## src/rtl/instruction_loader_pkg.sv

```systemverilog
// rtl/instruction_loader_pkg.sv - shared sizes and constants for the instruction loader
// Contents: default byte/word/memory sizes, the HALT opcode word and a counter-width helper.
package instruction_loader_pkg;

  localparam int DEFAULT_BYTE_SIZE          = 8;
  localparam int DEFAULT_WORD_SIZE_IN_BYTES = 4;
  localparam int DEFAULT_MEM_SIZE_IN_WORDS  = 64;

  localparam logic [31:0] INSTRUCTION_HALT = 32'hFC00_0000;

  // Width needed to hold 0..mem_words inclusive.
  function automatic int count_width(input int mem_words);
    return $clog2(mem_words) + 1;
  endfunction

endpackage

```

## src/rtl/instruction_loader_if.sv

```systemverilog
// rtl/instruction_loader_if.sv - loader bus: session control, UART byte input, memory write and status
// master: loader side (drives clear/write/instruction and status); slave: debug unit / memory / UART side.
interface instruction_loader_if
  import instruction_loader_pkg::*;
#(
  parameter int BYTE_SIZE          = DEFAULT_BYTE_SIZE,
  parameter int WORD_SIZE_IN_BYTES = DEFAULT_WORD_SIZE_IN_BYTES,
  parameter int MEM_SIZE_IN_WORDS  = DEFAULT_MEM_SIZE_IN_WORDS
);

  localparam int WORD_W     = WORD_SIZE_IN_BYTES * BYTE_SIZE;
  localparam int COUNT_SIZE = count_width(MEM_SIZE_IN_WORDS);

  logic                  i_start;
  logic                  i_rx_valid;
  logic [BYTE_SIZE-1:0]  i_rx_data;
  logic                  i_mem_full;
  logic                  o_clear;
  logic                  o_instruction_write;
  logic [WORD_W-1:0]     o_instruction;
  logic                  o_busy;
  logic                  o_done;
  logic                  o_overflow;
  logic [COUNT_SIZE-1:0] o_word_count;

  modport master (
    input  i_start, i_rx_valid, i_rx_data, i_mem_full,
    output o_clear, o_instruction_write, o_instruction,
    output o_busy, o_done, o_overflow, o_word_count
  );

  modport slave (
    output i_start, i_rx_valid, i_rx_data, i_mem_full,
    input  o_clear, o_instruction_write, o_instruction,
    input  o_busy, o_done, o_overflow, o_word_count
  );

endinterface

```

## src/rtl/instruction_loader_byte_assembler.sv

```systemverilog
// rtl/instruction_loader_byte_assembler.sv - MSB-first byte-to-word shift register with byte counter
// Ports: i_clk, i_reset (async, active-high); clear restarts a word; accept gates byte_valid;
// byte_data in; word = last completed word (registered); word_ready = combinational completion pulse.
module instruction_loader_byte_assembler
  import instruction_loader_pkg::*;
#(
  parameter int BYTE_SIZE          = DEFAULT_BYTE_SIZE,
  parameter int WORD_SIZE_IN_BYTES = DEFAULT_WORD_SIZE_IN_BYTES
) (
  input  logic                                  i_clk,
  input  logic                                  i_reset,
  input  logic                                  clear,
  input  logic                                  accept,
  input  logic                                  byte_valid,
  input  logic [BYTE_SIZE-1:0]                  byte_data,
  output logic [WORD_SIZE_IN_BYTES*BYTE_SIZE-1:0] word,
  output logic                                  word_ready
);

  localparam int WORD_W = WORD_SIZE_IN_BYTES * BYTE_SIZE;
  localparam int CNT_W  = (WORD_SIZE_IN_BYTES > 1) ? $clog2(WORD_SIZE_IN_BYTES) : 1;
  localparam logic [CNT_W-1:0] LAST_BYTE = CNT_W'(WORD_SIZE_IN_BYTES - 1);

  logic [WORD_W-1:0] shift_q;
  logic [WORD_W-1:0] shift_next;
  logic [CNT_W-1:0]  byte_cnt;
  logic              take;

  assign take       = accept && byte_valid;
  assign shift_next = (shift_q << BYTE_SIZE) | WORD_W'(byte_data);
  // Completion is visible in the same cycle as the last strobe so the FSM
  // can enter WRITE on that very edge.
  assign word_ready = take && (byte_cnt == LAST_BYTE);

  always_ff @(posedge i_clk or posedge i_reset) begin
    if (i_reset) begin
      shift_q  <= '0;
      byte_cnt <= '0;
      word     <= '0;
    end else if (clear) begin
      shift_q  <= '0;
      byte_cnt <= '0;
    end else if (take) begin
      shift_q <= shift_next;
      if (word_ready) begin
        byte_cnt <= '0;
        word     <= shift_next;
      end else begin
        byte_cnt <= byte_cnt + 1'b1;
      end
    end
  end

endmodule

```

## src/rtl/instruction_loader.sv

```systemverilog
// rtl/instruction_loader.sv - loads instruction memory from a UART byte stream until HALT or full
// Ports: i_clk, i_reset (async, active-high); bus (instruction_loader_if.master): i_start, i_rx_valid,
// i_rx_data, i_mem_full in; o_clear, o_instruction_write, o_instruction, o_busy, o_done,
// o_overflow, o_word_count out.
module instruction_loader
  import instruction_loader_pkg::*;
#(
  parameter int BYTE_SIZE          = DEFAULT_BYTE_SIZE,
  parameter int WORD_SIZE_IN_BYTES = DEFAULT_WORD_SIZE_IN_BYTES,
  parameter int MEM_SIZE_IN_WORDS  = DEFAULT_MEM_SIZE_IN_WORDS
) (
  input  logic                 i_clk,
  input  logic                 i_reset,
  instruction_loader_if.master bus
);

  localparam int WORD_W     = WORD_SIZE_IN_BYTES * BYTE_SIZE;
  localparam int COUNT_SIZE = count_width(MEM_SIZE_IN_WORDS);
  localparam logic [COUNT_SIZE-1:0] COUNT_MAX = COUNT_SIZE'(MEM_SIZE_IN_WORDS);

  typedef enum logic [2:0] {
    S_IDLE,
    S_CLEAR,
    S_RECV,
    S_WRITE,
    S_DONE
  } state_t;

  state_t                state_q;
  state_t                state_d;
  logic                  accept;
  logic                  word_ready;
  logic [WORD_W-1:0]     word;
  logic                  is_halt;
  logic                  overflow_q;
  logic [COUNT_SIZE-1:0] word_count_q;

  instruction_loader_byte_assembler #(
    .BYTE_SIZE          (BYTE_SIZE),
    .WORD_SIZE_IN_BYTES (WORD_SIZE_IN_BYTES)
  ) u_assembler (
    .i_clk      (i_clk),
    .i_reset    (i_reset),
    .clear      (state_q == S_CLEAR),
    .accept     (accept),
    .byte_valid (bus.i_rx_valid),
    .byte_data  (bus.i_rx_data),
    .word       (word),
    .word_ready (word_ready)
  );

  assign is_halt = (word == WORD_W'(INSTRUCTION_HALT));

  always_ff @(posedge i_clk or posedge i_reset) begin
    if (i_reset) begin
      state_q <= S_IDLE;
    end else begin
      state_q <= state_d;
    end
  end

  always_comb begin
    state_d                 = state_q;
    accept                  = 1'b0;
    bus.o_clear             = 1'b0;
    bus.o_instruction_write = 1'b0;
    bus.o_busy              = 1'b0;
    bus.o_done              = 1'b0;
    case (state_q)
      S_IDLE: begin
        if (bus.i_start) state_d = S_CLEAR;
      end
      S_CLEAR: begin
        bus.o_clear = 1'b1;
        bus.o_busy  = 1'b1;
        state_d     = S_RECV;
      end
      S_RECV: begin
        bus.o_busy = 1'b1;
        accept     = 1'b1;
        if (word_ready) state_d = S_WRITE;
      end
      S_WRITE: begin
        bus.o_busy              = 1'b1;
        bus.o_instruction_write = !bus.i_mem_full;
        if (bus.i_mem_full || is_halt) begin
          state_d = S_DONE;
        end else begin
          // Session continues: a byte arriving now starts the next word.
          state_d = S_RECV;
          accept  = 1'b1;
        end
      end
      S_DONE: begin
        bus.o_done = 1'b1;
        if (bus.i_start) state_d = S_CLEAR;
      end
      default: state_d = S_IDLE;
    endcase
  end

  always_ff @(posedge i_clk or posedge i_reset) begin
    if (i_reset) begin
      overflow_q   <= 1'b0;
      word_count_q <= '0;
    end else if (state_q == S_CLEAR) begin
      overflow_q   <= 1'b0;
      word_count_q <= '0;
    end else if (state_q == S_WRITE) begin
      if (bus.i_mem_full) begin
        overflow_q <= 1'b1;
      end else if (word_count_q != COUNT_MAX) begin
        word_count_q <= word_count_q + 1'b1;
      end
    end
  end

  assign bus.o_instruction = word;
  assign bus.o_overflow    = overflow_q;
  assign bus.o_word_count  = word_count_q;

endmodule
```

## src/flat_wrapper.sv

```systemverilog
// flat-port wrapper written by rule: the top's interface ports become plain ports
module instruction_loader_flat import instruction_loader_pkg::*;
#(
  parameter int BYTE_SIZE          = DEFAULT_BYTE_SIZE,
  parameter int WORD_SIZE_IN_BYTES = DEFAULT_WORD_SIZE_IN_BYTES,
  parameter int MEM_SIZE_IN_WORDS  = DEFAULT_MEM_SIZE_IN_WORDS
)
  (i_clk, i_reset, bus_i_start, bus_i_rx_valid, bus_i_rx_data, bus_i_mem_full, bus_o_clear, bus_o_instruction_write, bus_o_instruction, bus_o_busy, bus_o_done, bus_o_overflow, bus_o_word_count);
  instruction_loader_if #(.BYTE_SIZE(BYTE_SIZE), .WORD_SIZE_IN_BYTES(WORD_SIZE_IN_BYTES), .MEM_SIZE_IN_WORDS(MEM_SIZE_IN_WORDS)) bus_i ();
  input  logic i_clk;
  input  logic i_reset;
  input wire logic [$bits(bus_i.i_start)-1:0] bus_i_start;
  input wire logic [$bits(bus_i.i_rx_valid)-1:0] bus_i_rx_valid;
  input wire logic [$bits(bus_i.i_rx_data)-1:0] bus_i_rx_data;
  input wire logic [$bits(bus_i.i_mem_full)-1:0] bus_i_mem_full;
  output wire logic [$bits(bus_i.o_clear)-1:0] bus_o_clear;
  output wire logic [$bits(bus_i.o_instruction_write)-1:0] bus_o_instruction_write;
  output wire logic [$bits(bus_i.o_instruction)-1:0] bus_o_instruction;
  output wire logic [$bits(bus_i.o_busy)-1:0] bus_o_busy;
  output wire logic [$bits(bus_i.o_done)-1:0] bus_o_done;
  output wire logic [$bits(bus_i.o_overflow)-1:0] bus_o_overflow;
  output wire logic [$bits(bus_i.o_word_count)-1:0] bus_o_word_count;
  assign bus_i.i_start = bus_i_start;
  assign bus_i.i_rx_valid = bus_i_rx_valid;
  assign bus_i.i_rx_data = bus_i_rx_data;
  assign bus_i.i_mem_full = bus_i_mem_full;
  assign bus_o_clear = bus_i.o_clear;
  assign bus_o_instruction_write = bus_i.o_instruction_write;
  assign bus_o_instruction = bus_i.o_instruction;
  assign bus_o_busy = bus_i.o_busy;
  assign bus_o_done = bus_i.o_done;
  assign bus_o_overflow = bus_i.o_overflow;
  assign bus_o_word_count = bus_i.o_word_count;
  instruction_loader #(.BYTE_SIZE(BYTE_SIZE), .WORD_SIZE_IN_BYTES(WORD_SIZE_IN_BYTES), .MEM_SIZE_IN_WORDS(MEM_SIZE_IN_WORDS)) u_core (.i_clk(i_clk), .i_reset(i_reset), .bus(bus_i));
endmodule
```

## config.mk

```make
export PLATFORM = asap7
export DESIGN_NAME = instruction_loader_flat
export DESIGN_NICKNAME = d
export VERILOG_FILES = /design/src/rtl/instruction_loader_pkg.sv /design/src/rtl/instruction_loader_if.sv /design/src/rtl/instruction_loader_byte_assembler.sv /design/src/rtl/instruction_loader.sv /design/src/flat_wrapper.sv
export SDC_FILE = /design/constraint.sdc
export NUM_CORES = 1
export LEC_CHECK = 0
export ABC_AREA = 1
export BUFFER_PORTS_ARGS = -buffer_cell BUFx4_ASAP7_75t_R
export CAP_MARGIN = 20
export CORE_MARGIN = 1
export CORE_UTILIZATION = 53
export CORNER = BC
export DETAILED_ROUTE_END_ITERATION = 6
export GPL_TIMING_DRIVEN = 0
export PLACE_DENSITY_LB_ADDON = 0.3
export SLEW_MARGIN = 20
export SYNTH_ARGS = -nofsm -noshare
export SYNTH_HDL_FRONTEND = slang
export SYNTH_HIERARCHICAL = 1
export SYNTH_MINIMUM_KEEP_SIZE = 0
export SYNTH_SLANG_ARGS = --single-unit
export TNS_END_PERCENT = 1
```

## constraint.sdc

```tcl
# times in ps, capacitances in fF
create_clock -name i_clk -period 215 [get_ports i_clk]
set_input_delay 0 -clock i_clk [delete_from_list [all_inputs] [get_ports i_clk]]
set_output_delay 0 -clock i_clk [all_outputs]
set_load 1 [all_outputs]
```

==> out/metrics.csv, run 1 <==
stage;metric;value;unit
status;status;complete, but fails checks;
status;violations;negative setup slack;
synthesis;synthTopCellsByArea;DFFASRHQNx1 45%, NOR2x2 12%, NOR2x1 7.1%;
clock_tree;cts-root-buf;BUFx2;
floorplan;num_io_pins;57;
grt;grt_max_degree;33;
clock_tree;clock_latency;46;ps
synthesis;syn_area;57.8;um^2
run;drv_cap;0;
synthesis;synth_top_cell_by_area;DFFASRHQNx1;
drt;wirelength;1.11;mm
grt;busiest_layer;M2;
grt;grt_pass1_wl;1.79;mm
synthesis;ys_types;26;
clock_tree;clk_pin_slew;25;ps
timing;drv_slew;0;
clock_tree;cts_buffers;9;
drt;drt_first_pass_iters;3;
floorplan;rows;38;
drt;drt_iter0_drc;79;
critical_path;r2r_setup_slack;-32;ps
power;p_leak;40.9;nW
timing;rsz0062_at_grt;yes;
grt;use_m2;0.200;
timing;slew_headroom;0.706;
floorplan;core_area;106;um^2
timing;hold_viol;0;
timing;fin_skew;3.97;ps
critical_path;arrival;281;ps
drt;via_count;3976;
clock_tree;clockBufferDepth;2;
final_layout;n_antenna_cell;0;
floorplan;die_h;12.4;um
critical_path;critPathKind;reg2reg;
timing;max_freq;4.05;GHz
timing;fin_ws;-32.0;ps
clock_tree;clock_sinks;69;
timing;setup_violations;60;
timing;worst_pin_slew;94.2;ps
final_layout;regArea;26.2;um^2
final_layout;drive_gt1_frac;0.404;
grt;gr-usage-all-layers;0.0926;
synthesis;syn_avg_cell_area;0.144;um^2
floorplan;die_width;12.4;um
placement;detailed_place_hpwl;824;um
placement;place_area;69.0;um^2
synthesis;yosys_warnings;34;
synthesis;ys_ff_latch;69;
final_layout;final_nets;597;
drt;drtAntennaViolNets;0;
placement;place_congestion;0.554;
final_layout;syn_to_final_growth;30.1;%
drt;vias_per_cell;5.98;
grt;grt_pass1_vias;3703;
critical_path;required;249;ps
final_layout;multi_input_area;26.5;um^2
final_layout;final_cells;665;
placement;dp_cells;602;
final_layout;fill_cells;521;
synthesis;async_flop_share;1.00;
synthesis;synth_top_area_frac;0.453;
grt;grt_use_m3;0.192;
grt;use_m4;0.0245;
drt;wl_per_cell;1.67;um
synthesis;yosysSeqAreaShare;0.453;
synthesis;synth_flop_cell;DFFASRHQNx1;
clock_tree;h-tree-depth;3;
clock_tree;cts_tree;built;
synthesis;synthCells;402;
critical_path;cp-end-kind;register;
timing;fin_crit;247;ps
final_layout;final_area;75.1;um^2
power;ir_worst_vdd;11.2;mV
floorplan;initial_utilization;0.543;
synthesis;synth_commonest_cells;69 x DFFASRHQNx1, 68 x INVx1, 47 x NOR2x1, 47 x NOR2x2, 29 x AOI21x1;
drt;drc;0;
floorplan;die_area;155;um^2
critical_path;critPathLaunchType;register;
power;powerDensity;35300;nW/um^2
synthesis;yosysMostFrequentCell;DFFASRHQNx1;
worst_hold_path;hp-class;in2reg;
grt;grt-ovfl-total;0;
critical_path;crit_fanout;8;
timing;min_period_over_period;1.15;
placement;io_buffers;56;
==> placed cells by master, fill, tap and decap left out <==
cell,synthesis,final
TIEHIx1,2,69
AND3x1,7,7
OAI21x1,10,10
BUFx6f,1,10
INVx8,1,1
BUFx12,0,2
AND2x4,2,4
INVx1,68,62
OA21x2,11,11
AO21x1,28,28
INVx2,5,11
AOI21x1,29,29
NAND3x1,4,4
AOI211x1,2,2
BUFx8,0,2
INVx3,0,2
NAND2x2,4,4
NOR2x1,47,46
BUFx16f,0,1
NOR3x1,3,3
INVx4,2,2
AND4x1,3,3
AND2x2,23,21
NOR2x2,47,48
NAND2x1,19,19
BUFx4,0,56
DFFASRHQNx1,69,69
NAND3x2,1,1
BUFx3,4,15
BUFx12f,2,2
BUFx2,8,45
==> power breakdown <==
part | internal [mW] | total, mW | switching [mW]
Sequential | 0.717 | 0.839 | 0.122
Combinational | 0.688 | 1.47 | 0.778
Clock | 0.171 | 0.344 | 0.173
==> what timing repair did <==
| item | CTS | global route |
|---|---|---|
| gates cloned | 2 | 0 |
| setup endpoints to repair | 60 | 60 |
| hold buffers | 31 | 0 |
| setup buffers | 9 | 5 |
| hold endpoints to repair | 58 | 0 |
| pin swaps | 8 | 7 |
| gates resized for setup | 19 | 5 |
==> cell type report <==
class,count,share of cell area
multi-input cells,240,0.353
flip-flops and latches,69,0.348
repair buffers,104,0.134
inverters,76,0.0489
tie cells,69,0.0402
well taps,76,0.0295
plain buffers,15,0.0245
clock buffers,14,0.0206
clock inverters,2,0.00194
==> worst paths after layout <==
path	end	cells after the start	from
max in group asynchronous	u_core/u_assembler/byte_cnt[0]$_DFFE_PP0P_	6	i_reset
worst max-delay path	u_core/u_assembler/word[25]$_DFFE_PP0P_	13	u_core/u_assembler/word[8]$_DFFE_PP0P_
worst max register to register	u_core/u_assembler/word[25]$_DFFE_PP0P_	13	u_core/u_assembler/word[8]$_DFFE_PP0P_
worst min-delay path	u_core/u_assembler/word[4]$_DFFE_PP0P_	6	bus_i_rx_data[4]
min in group asynchronous	u_core/u_assembler/word[13]$_DFFE_PP0P_	5	i_reset
worst min register to register	u_core/u_assembler/word[15]$_DFFE_PP0P_	1	u_core/u_assembler/word[15]$_DFFE_PP0P_
==> metal layers <==
layer / wire, um / share of wire
M7: 0 / 0
M6: 0 / 0
M5: 46 / 0.042
M4: 114 / 0.10
M3: 566 / 0.51
M2: 381 / 0.34
==> logic make-up after synthesis <==
| logic type | synth area share |
|---|---|
| flops | 0.453 |
| compound gates | 0.147 |
| simple gates | 0.309 |
| other cells | 0.00151 |
| buf+inv | 0.0899 |
==> flip-flops by register name (all words and copies together), names as in the netlist <==
signal	cells
u_core/bus.o_overflow	1
u_core/bus.o_word_count	7
u_core/state_q	3
u_core/u_assembler/byte_cnt	2
u_core/u_assembler/shift_q	24
u_core/u_assembler/word	32
==> worst max-delay path, cell delays in order (launching register included) <==
cell and delay (ps):
DFFASRHQNx1 47, INVx1 12, NOR2x1 9, AND3x1 20
NAND2x1 8, NOR2x1 10, INVx1 8, OAI21x1 12
NAND2x1 14, AND2x4 22, NAND3x2 25, BUFx12f 22
NOR2x2 10, NOR2x2 7
==> stage by stage <==
stage / utilization / TNS, ps / worst slack (ps) / hold WS, ps / power (mW)
floorplan: - / -960 / -23.1 / -0.418 / 1.88
global placement: 0.646 / -1875 / -40.4 / 20.8 / 2.21
detailed placement: 0.649 / -2012 / -42.9 / 20.9 / 2.23
CTS: 0.701 / -1512 / -33.4 / 4.30 / 2.63
global route: 0.706 / -1919 / -39.8 / 3.49 / 2.74
finish: 0.706 / -1423 / -32.0 / 6.65 / 2.65
Note: power is estimated with default switching activity, not from simulation.
==> run 2, diff against run 1 <==
CORE_MARGIN = 1.2   (was 1)
==> run 2 against run 1 <==
  * The run still ends with negative setup slack unresolved
  * First-iteration DRC count rose by 18%
  * Sequential cell count did not move
  * Final area rose by 0.33%
  * Clock power rose by 11%
  * Final cell count did not move
  * Core utilization rose by 0.23 points
  * Sequential power barely moved
  * Clock skew rose by 0.24 ps
  * Die area rose by 6.5%
  * Setup slack got worse by 3.2 ps
  * Total power rose by 1.1%
  * Register-to-register slack got worse by 3 ps
  * Largest cell class unchanged
  * Largest power group unchanged
==> out/metrics.csv, run 2 (same netlist as run 1, synthesis figures left out) <==
stage;metric;value;unit
status;status;complete, but fails checks;
status;violations;negative setup slack;
critical_path;slowest_delay;47;ps
final_layout;final_cells;665;
timing;fin_crit;250;ps
final_layout;fill_cells;534;
floorplan;die_h;12.8;um
drt;via_count;3945;
floorplan;initial_utilization;0.543;
floorplan;rows;38;
clock_tree;clock_latency;47;ps
floorplan;core_area;106;um^2
timing;rsz0062_at_grt;yes;
placement;detailed_place_hpwl;830;um
critical_path;worstSetupStartpoint;u_core/u_assembler/word[8]$_DFFE_PP0P_;
final_layout;regArea;26.2;um^2
grt;grt_max_degree;34;
drt;drtAntennaViolNets;0;
critical_path;reg2reg_from;u_core/u_assembler/word[8]$_DFFE_PP0P_;
critical_path;critPathLaunchType;register;
drt;drt_first_pass_iters;3;
clock_tree;clk_pin_slew;26;ps
final_layout;n_antenna_cell;0;
timing;hold_viol;0;
placement;place_congestion;0.546;
drt;vias_per_cell;5.93;
floorplan;num_io_pins;57;
final_layout;syn_to_final_growth;30.5;%
timing;whs;6.67;ps
final_layout;largest_register;u_core/u_assembler/word;
timing;drv_slew;0;
drt;wl_per_cell;1.68;um
critical_path;crit_fanout;7;
timing;setup_violations;60;
timing;setup-tns-final;-1637;ps
timing;fin_ws;-35.3;ps
floorplan;die_area;165;um^2
clock_tree;cts_buffers;9;
drt;wirelength;1.11;mm
final_layout;fin_util;0.709;
timing;min_period_over_period;1.16;
grt;grt_pass1_wl;1.84;mm
clock_tree;clock_sinks;69;
final_layout;drive_gt1_frac;0.399;
grt;grt_pass1_vias;3752;
clock_tree;cts_tree;built;
timing;fin_skew;4.21;ps
timing;max_freq;4.00;GHz
clock_tree;h-tree-depth;3;
critical_path;path_cells;INVx1 > NOR2x1 > AND3x1 > NAND2x1 > NOR2x1 > INVx1 > OAI21x1 > NAND2x1 > AND2x4 > NAND3x2 > BUFx6f > NOR2x2 > NOR2x2;
timing;slew_headroom;0.786;
grt;gr-usage-all-layers;0.0877;
run;drv_cap;0;
drt;drc;0;
final_layout;final_nets;597;
power;p_leak;40.9;nW
floorplan;die_width;12.8;um
critical_path;critPathKind;reg2reg;
clock_tree;clockBufferDepth;2;
critical_path;arrival;284;ps
final_layout;mostFrequentLayoutCells;69 x DFFASRHQNx1, 69 x TIEHIx1, 65 x INVx1, 56 x BUFx4, 48 x NOR2x2;
critical_path;cp-end-kind;register;
final_layout;multi_input_area;26.4;um^2
critical_path;required;249;ps
power;ir_worst_vdd;12.6;mV
worst_hold_path;hp-start;bus_i_rx_data[7];
critical_path;crit_slowest_cell;DFFASRHQNx1;
placement;io_buffers;56;
timing;worst_pin_slew;68.4;ps
worst_hold_path;hp-class;in2reg;
grt;grt-ovfl-total;0;
drt;drt_iter0_drc;93;
clock_tree;cts-root-buf;BUFx2;
placement;dp_cells;603;
final_layout;largest_reg_flops;32;
power;powerDensity;35500;nW/um^2
==> run 2: power breakdown <==
| part | total, mW | internal (mW) | leakage, nW | switching, mW |
|---|---|---|---|---|
| Sequential | 0.837 | 0.717 | 7.53 | 0.120 |
| Clock | 0.382 | 0.210 | 1.55 | 0.173 |
| Combinational | 1.46 | 0.682 | 31.9 | 0.779 |
| Total | 2.68 | 1.61 | 40.9 | 1.07 |
==> run 2: final timing paths <==
kind / endpoint / slack [ps] / cells after the start
setup / recovery: u_core/u_assembler/word[3]$_DFFE_PP0P_ / -35 / 13
hold / removal: u_core/u_assembler/word[7]$_DFFE_PP0P_ / 7 / 6
setup reg to reg: u_core/u_assembler/word[3]$_DFFE_PP0P_ / -35 / 13
hold reg to reg: u_core/u_assembler/word[22]$_DFFE_PP0P_ / 39 / 1
max in group asynchronous: u_core/u_assembler/shift_q[11]$_DFFE_PP0P_ / 147 / 8
min in group asynchronous: u_core/bus.o_word_count[2]$_DFFE_PP0P_ / 8 / 5
==> run 2: timing repair <==
item / CTS / global route
endpoints found under the setup margin: 60 / 60
cloned: 2 / 0
pin swaps: 5 / 6
setup buffers: 9 / 4
hold buffers: 31 / 0
resized for setup: 17 / 2
endpoints found under the hold margin: 90 / 0
==> run 2: critical path: cells and delay by family, from the launching register on <==
family,cells,cell delay [ps]
buffers and inverters,3,45
AOI/OAI and AO/OA,1,13
and+or+nand+nor,9,126
DFF,1,47
==> run 2: cell type report <==
cell class | count | area share
clock inverters | 1 | 0.000967
well taps | 76 | 0.0294
plain buffers | 15 | 0.0238
inverters | 76 | 0.0482
flip-flops and latches | 69 | 0.347
clock buffers | 15 | 0.0244
tie cells | 69 | 0.0400
multi-input cells | 240 | 0.351
repair buffers | 104 | 0.136
==> run 2: per-layer routing <==
layer	track usage	routed length (um)	vias up
M1	-	-	1513
M2	0.197	410	2185
M3	0.176	572	207
M7	0	0	-
M4	0.0220	91	38
M6	0	0	0
M5	0.0342	39	2
==> run 2: per-stage QoR <==
step,area [um^2],worst slack [ps],power [mW]
2_1_floorplan,60.7,-23.1,1.88
6_report,75.4,-35.3,2.68
4_1_cts,75.0,-35.8,2.67
3_3_place_gp,68.7,-40.5,2.21
5_1_grt,75.4,-45.7,2.78
3_5_place_dp,69.3,-44.2,2.24
==> run 3, diff against run 2 <==
ABC_AREA = default   (was 1)
CORE_UTILIZATION = 52   (was 53)
PLACE_DENSITY = 0.81   (was default)
PLACE_DENSITY_LB_ADDON = default   (was 0.3)
==> run 3 against run 2 <==
  * The flow still finishes with violations (negative setup slack)
  * Sequential power increased by 11%
  * Sequential share of layout area up 6.0 points
  * Setup slack worse by 38 ps
  * Count of clock-buffer cells in the layout down 2
  * Combinational power decreased by 20%
  * Fmax shrank 13%
  * Critical path type unchanged
  * Largest power group unchanged
==> out/metrics.csv, run 3 <==
stage;metric;value;unit
status;status;complete, but fails checks;
status;violations;negative setup slack;
timing;worst_pin_slew;78.6;ps
final_layout;n_antenna_cell;0;
final_layout;fill_cells;427;
drt;via_count;3595;
drt;drtAntennaViolNets;0;
final_layout;regArea;26.2;um^2
critical_path;crit_fanout;6;
synthesis;synth_top_cell_by_area;DFFASRHQNx1;
clock_tree;clk_pin_slew;27;ps
timing;slew_headroom;0.754;
critical_path;required;260;ps
critical_path;cp-end-kind;register;
floorplan;die_width;12.0;um
floorplan;initial_utilization;0.545;
timing;fin_crit;288;ps
drt;m2_length;331;um
synthesis;syn_avg_cell_area;0.156;um^2
synthesis;synth_top_area_frac;0.550;
synthesis;syn_area;47.5;um^2
critical_path;arrival;333;ps
worst_hold_path;hp-class;in2async;
final_layout;final_area;64.3;um^2
final_layout;syn_to_final_growth;35.4;%
synthesis;async_flop_share;1.00;
placement;place_congestion;0.542;
floorplan;die_area;143;um^2
synthesis;synthCells;305;
final_layout;final_cells;558;
floorplan;core_area;87.2;um^2
clock_tree;clock_sinks;69;
placement;place_area;58.7;um^2
synthesis;yosys_warnings;34;
critical_path;critPathLaunchType;register;
critical_path;critPathKind;reg2reg;
synthesis;yosysSeqAreaShare;0.550;
power;p_leak;31.5;nW
drt;drc;0;
timing;fin_skew;5.33;ps
drt;wl_per_cell;1.79;um
synthesis;ys_ff_latch;69;
drt;m4WireLength;108;um
critical_path;reg2reg_from;u_core/u_assembler/word[19]$_DFFE_PP0P_;
grt;grt_max_degree;38;
placement;io_buffers;56;
clock_tree;clockBufferDepth;2;
floorplan;rows;34;
clock_tree;clock_latency;46;ps
drt;m3WireLength;525;um
grt;grt_pass1_wl;1.60;mm
timing;rsz0062_at_grt;yes;
timing;setup_violations;59;
final_layout;largest_reg_flops;32;
drt;drt_first_pass_iters;4;
grt;gr-usage-all-layers;0.0890;
timing;fin_ws;-73.3;ps
placement;detailed_place_hpwl;744;um
timing;hold_viol;0;
floorplan;num_io_pins;57;
clock_tree;cts-root-buf;BUFx2;
final_layout;multi_input_area;17.0;um^2
timing;max_freq;3.47;GHz
drt;wirelength;998;um
synthesis;synthTopCellsByArea;DFFASRHQNx1 55%, INVx1 5.5%, OR4x1 5.2%;
critical_path;worstSetupStartpoint;u_core/u_assembler/word[19]$_DFFE_PP0P_;
synthesis;ys_types;28;
timing;drv_slew;0;
critical_path;rr_worst_depth;13;
power;powerDensity;37100;nW/um^2
placement;pre_cts_slack;-90.7;ps
power;ir_worst_vdd;9.74;mV
clock_tree;cts_tree;built;
final_layout;drive_gt1_frac;0.353;
final_layout;mostFrequentLayoutCells;69 x DFFASRHQNx1, 69 x TIEHIx1, 59 x INVx1, 56 x BUFx4, 50 x BUFx2;
grt;grt_pass1_vias;3306;
timing;min_period_over_period;1.34;
final_layout;final_nets;498;
drt;vias_per_cell;6.44;
critical_path;rr_endpoint;u_core/state_q[0]$_DFFE_PP0P_;
floorplan;die_h;12.0;um
grt;grt-ovfl-total;0;
clock_tree;cts_buffers;9;
synthesis;yosysMostFrequentCell;DFFASRHQNx1;
drt;drt_iter0_drc;72;
critical_path;r2r_setup_slack;-73;ps
run;drv_cap;0;
placement;dp_cells;497;
synthesis;synth_flop_cell;DFFASRHQNx1;
clock_tree;h-tree-depth;3;
synthesis;synth_commonest_cells;69 x DFFASRHQNx1, 60 x INVx1, 24 x OR4x1;
final_layout;largest_register;u_core/u_assembler/word;
==> run 3: cell count changes in the layout (fill, tap and decap cells not counted), sizes merged, moves of 10 or more <==
| cell | delta |
|---|---|
| AND2 | -16 |
| OR3 | +10 |
| NOR2 | -90 |
| NAND2 | -18 |
| AOI21 | -12 |
| INV | -14 |
| OR4 | +24 |
| AO21 | -23 |
| OAI22 | +16 |
| AND4 | +16 |
==> run 3: power breakdown <==
group          internal, mW  switching [mW]
Clock                 0.117           0.169
Sequential            0.766           0.167
Combinational         0.634           0.535
==> run 3: how the worst max path moves through the flow <==
stage	to	depth (start not counted)
2_1_floorplan	u_core/state_q[0]$_DFFE_PP0P_	13
3_3_place_gp	u_core/u_assembler/word[13]$_DFFE_PP0P_	11
3_5_place_dp	u_core/u_assembler/word[13]$_DFFE_PP0P_	11
4_1_cts	u_core/state_q[0]$_DFFE_PP0P_	13
5_1_grt	u_core/state_q[0]$_DFFE_PP0P_	13
6_report	u_core/state_q[0]$_DFFE_PP0P_	13
==> run 3: cells by family (layout without fill, tap and decap cells) <==
kind of cell | count (synthesis) | in the layout | synth area share
XOR/XNOR | 2 | 2 | 0.00706
flip-flops | 69 | 69 | 0.550
other | 2 | 69 | 0.00184
buffers and inverters | 79 | 197 | 0.0948
AO/OA/AOI/OAI | 71 | 71 | 0.178
AND/OR/NAND/NOR | 82 | 82 | 0.168
==> run 3: layer usage <==
metal / up-vias / global-route usage / share of wire
M1: 1336 / - / -
M2: 1960 / 0.193 / 0.33
M3: 259 / 0.189 / 0.53
M4: 40 / 0.0235 / 0.11
M5: 0 / 0.0290 / 0.032
M6: 0 / 0 / 0
M7: - / 0 / 0
==> run 3: critical path: stages, from the launching register on <==
cell and delay, ps:
DFFASRHQNx1 46, INVx1 10, OR4x1 28, OR5x1 30, OR3x1 22, OR4x1 29
AO21x2 24, AND2x4 17, BUFx12f 14, BUFx12f 13, AND2x4 13, AND3x1 12
AO21x1 15, AND2x2 14
==> run 3: layout make-up <==
cell class	count	share of cell area
buffer	19	0.0390
clock buffer	13	0.0179
clock inverter	3	0.00363
inverter	60	0.0410
multi-input combinational	155	0.264
sequential	69	0.407
tap	68	0.0308
tie	69	0.0469
timing repair buffer	102	0.150
==> run 3: stage by stage <==
step / utilization / TNS [ps] / power [mW] / hold WS (ps)
finish: 0.737 / -3500 / 2.39 / 6.40
global route: 0.737 / -4108 / 2.47 / 5.19
CTS: 0.729 / -3616 / 2.36 / 6.03
detailed placement: 0.673 / -4177 / 2.01 / 21.7
global placement: 0.669 / -4081 / 1.99 / 21.4
floorplan: - / -2787 / 1.66 / -0.418
==> run 3: timing repair <==
| action | CTS | global route |
|---|---|---|
| endpoints found under the hold margin | 58 | 0 |
| gates resized for setup | 11 | 5 |
| pin swaps | 15 | 13 |
| setup buffers | 7 | 5 |
| endpoints found under the setup margin | 59 | 60 |
| hold buffers | 33 | 0 |
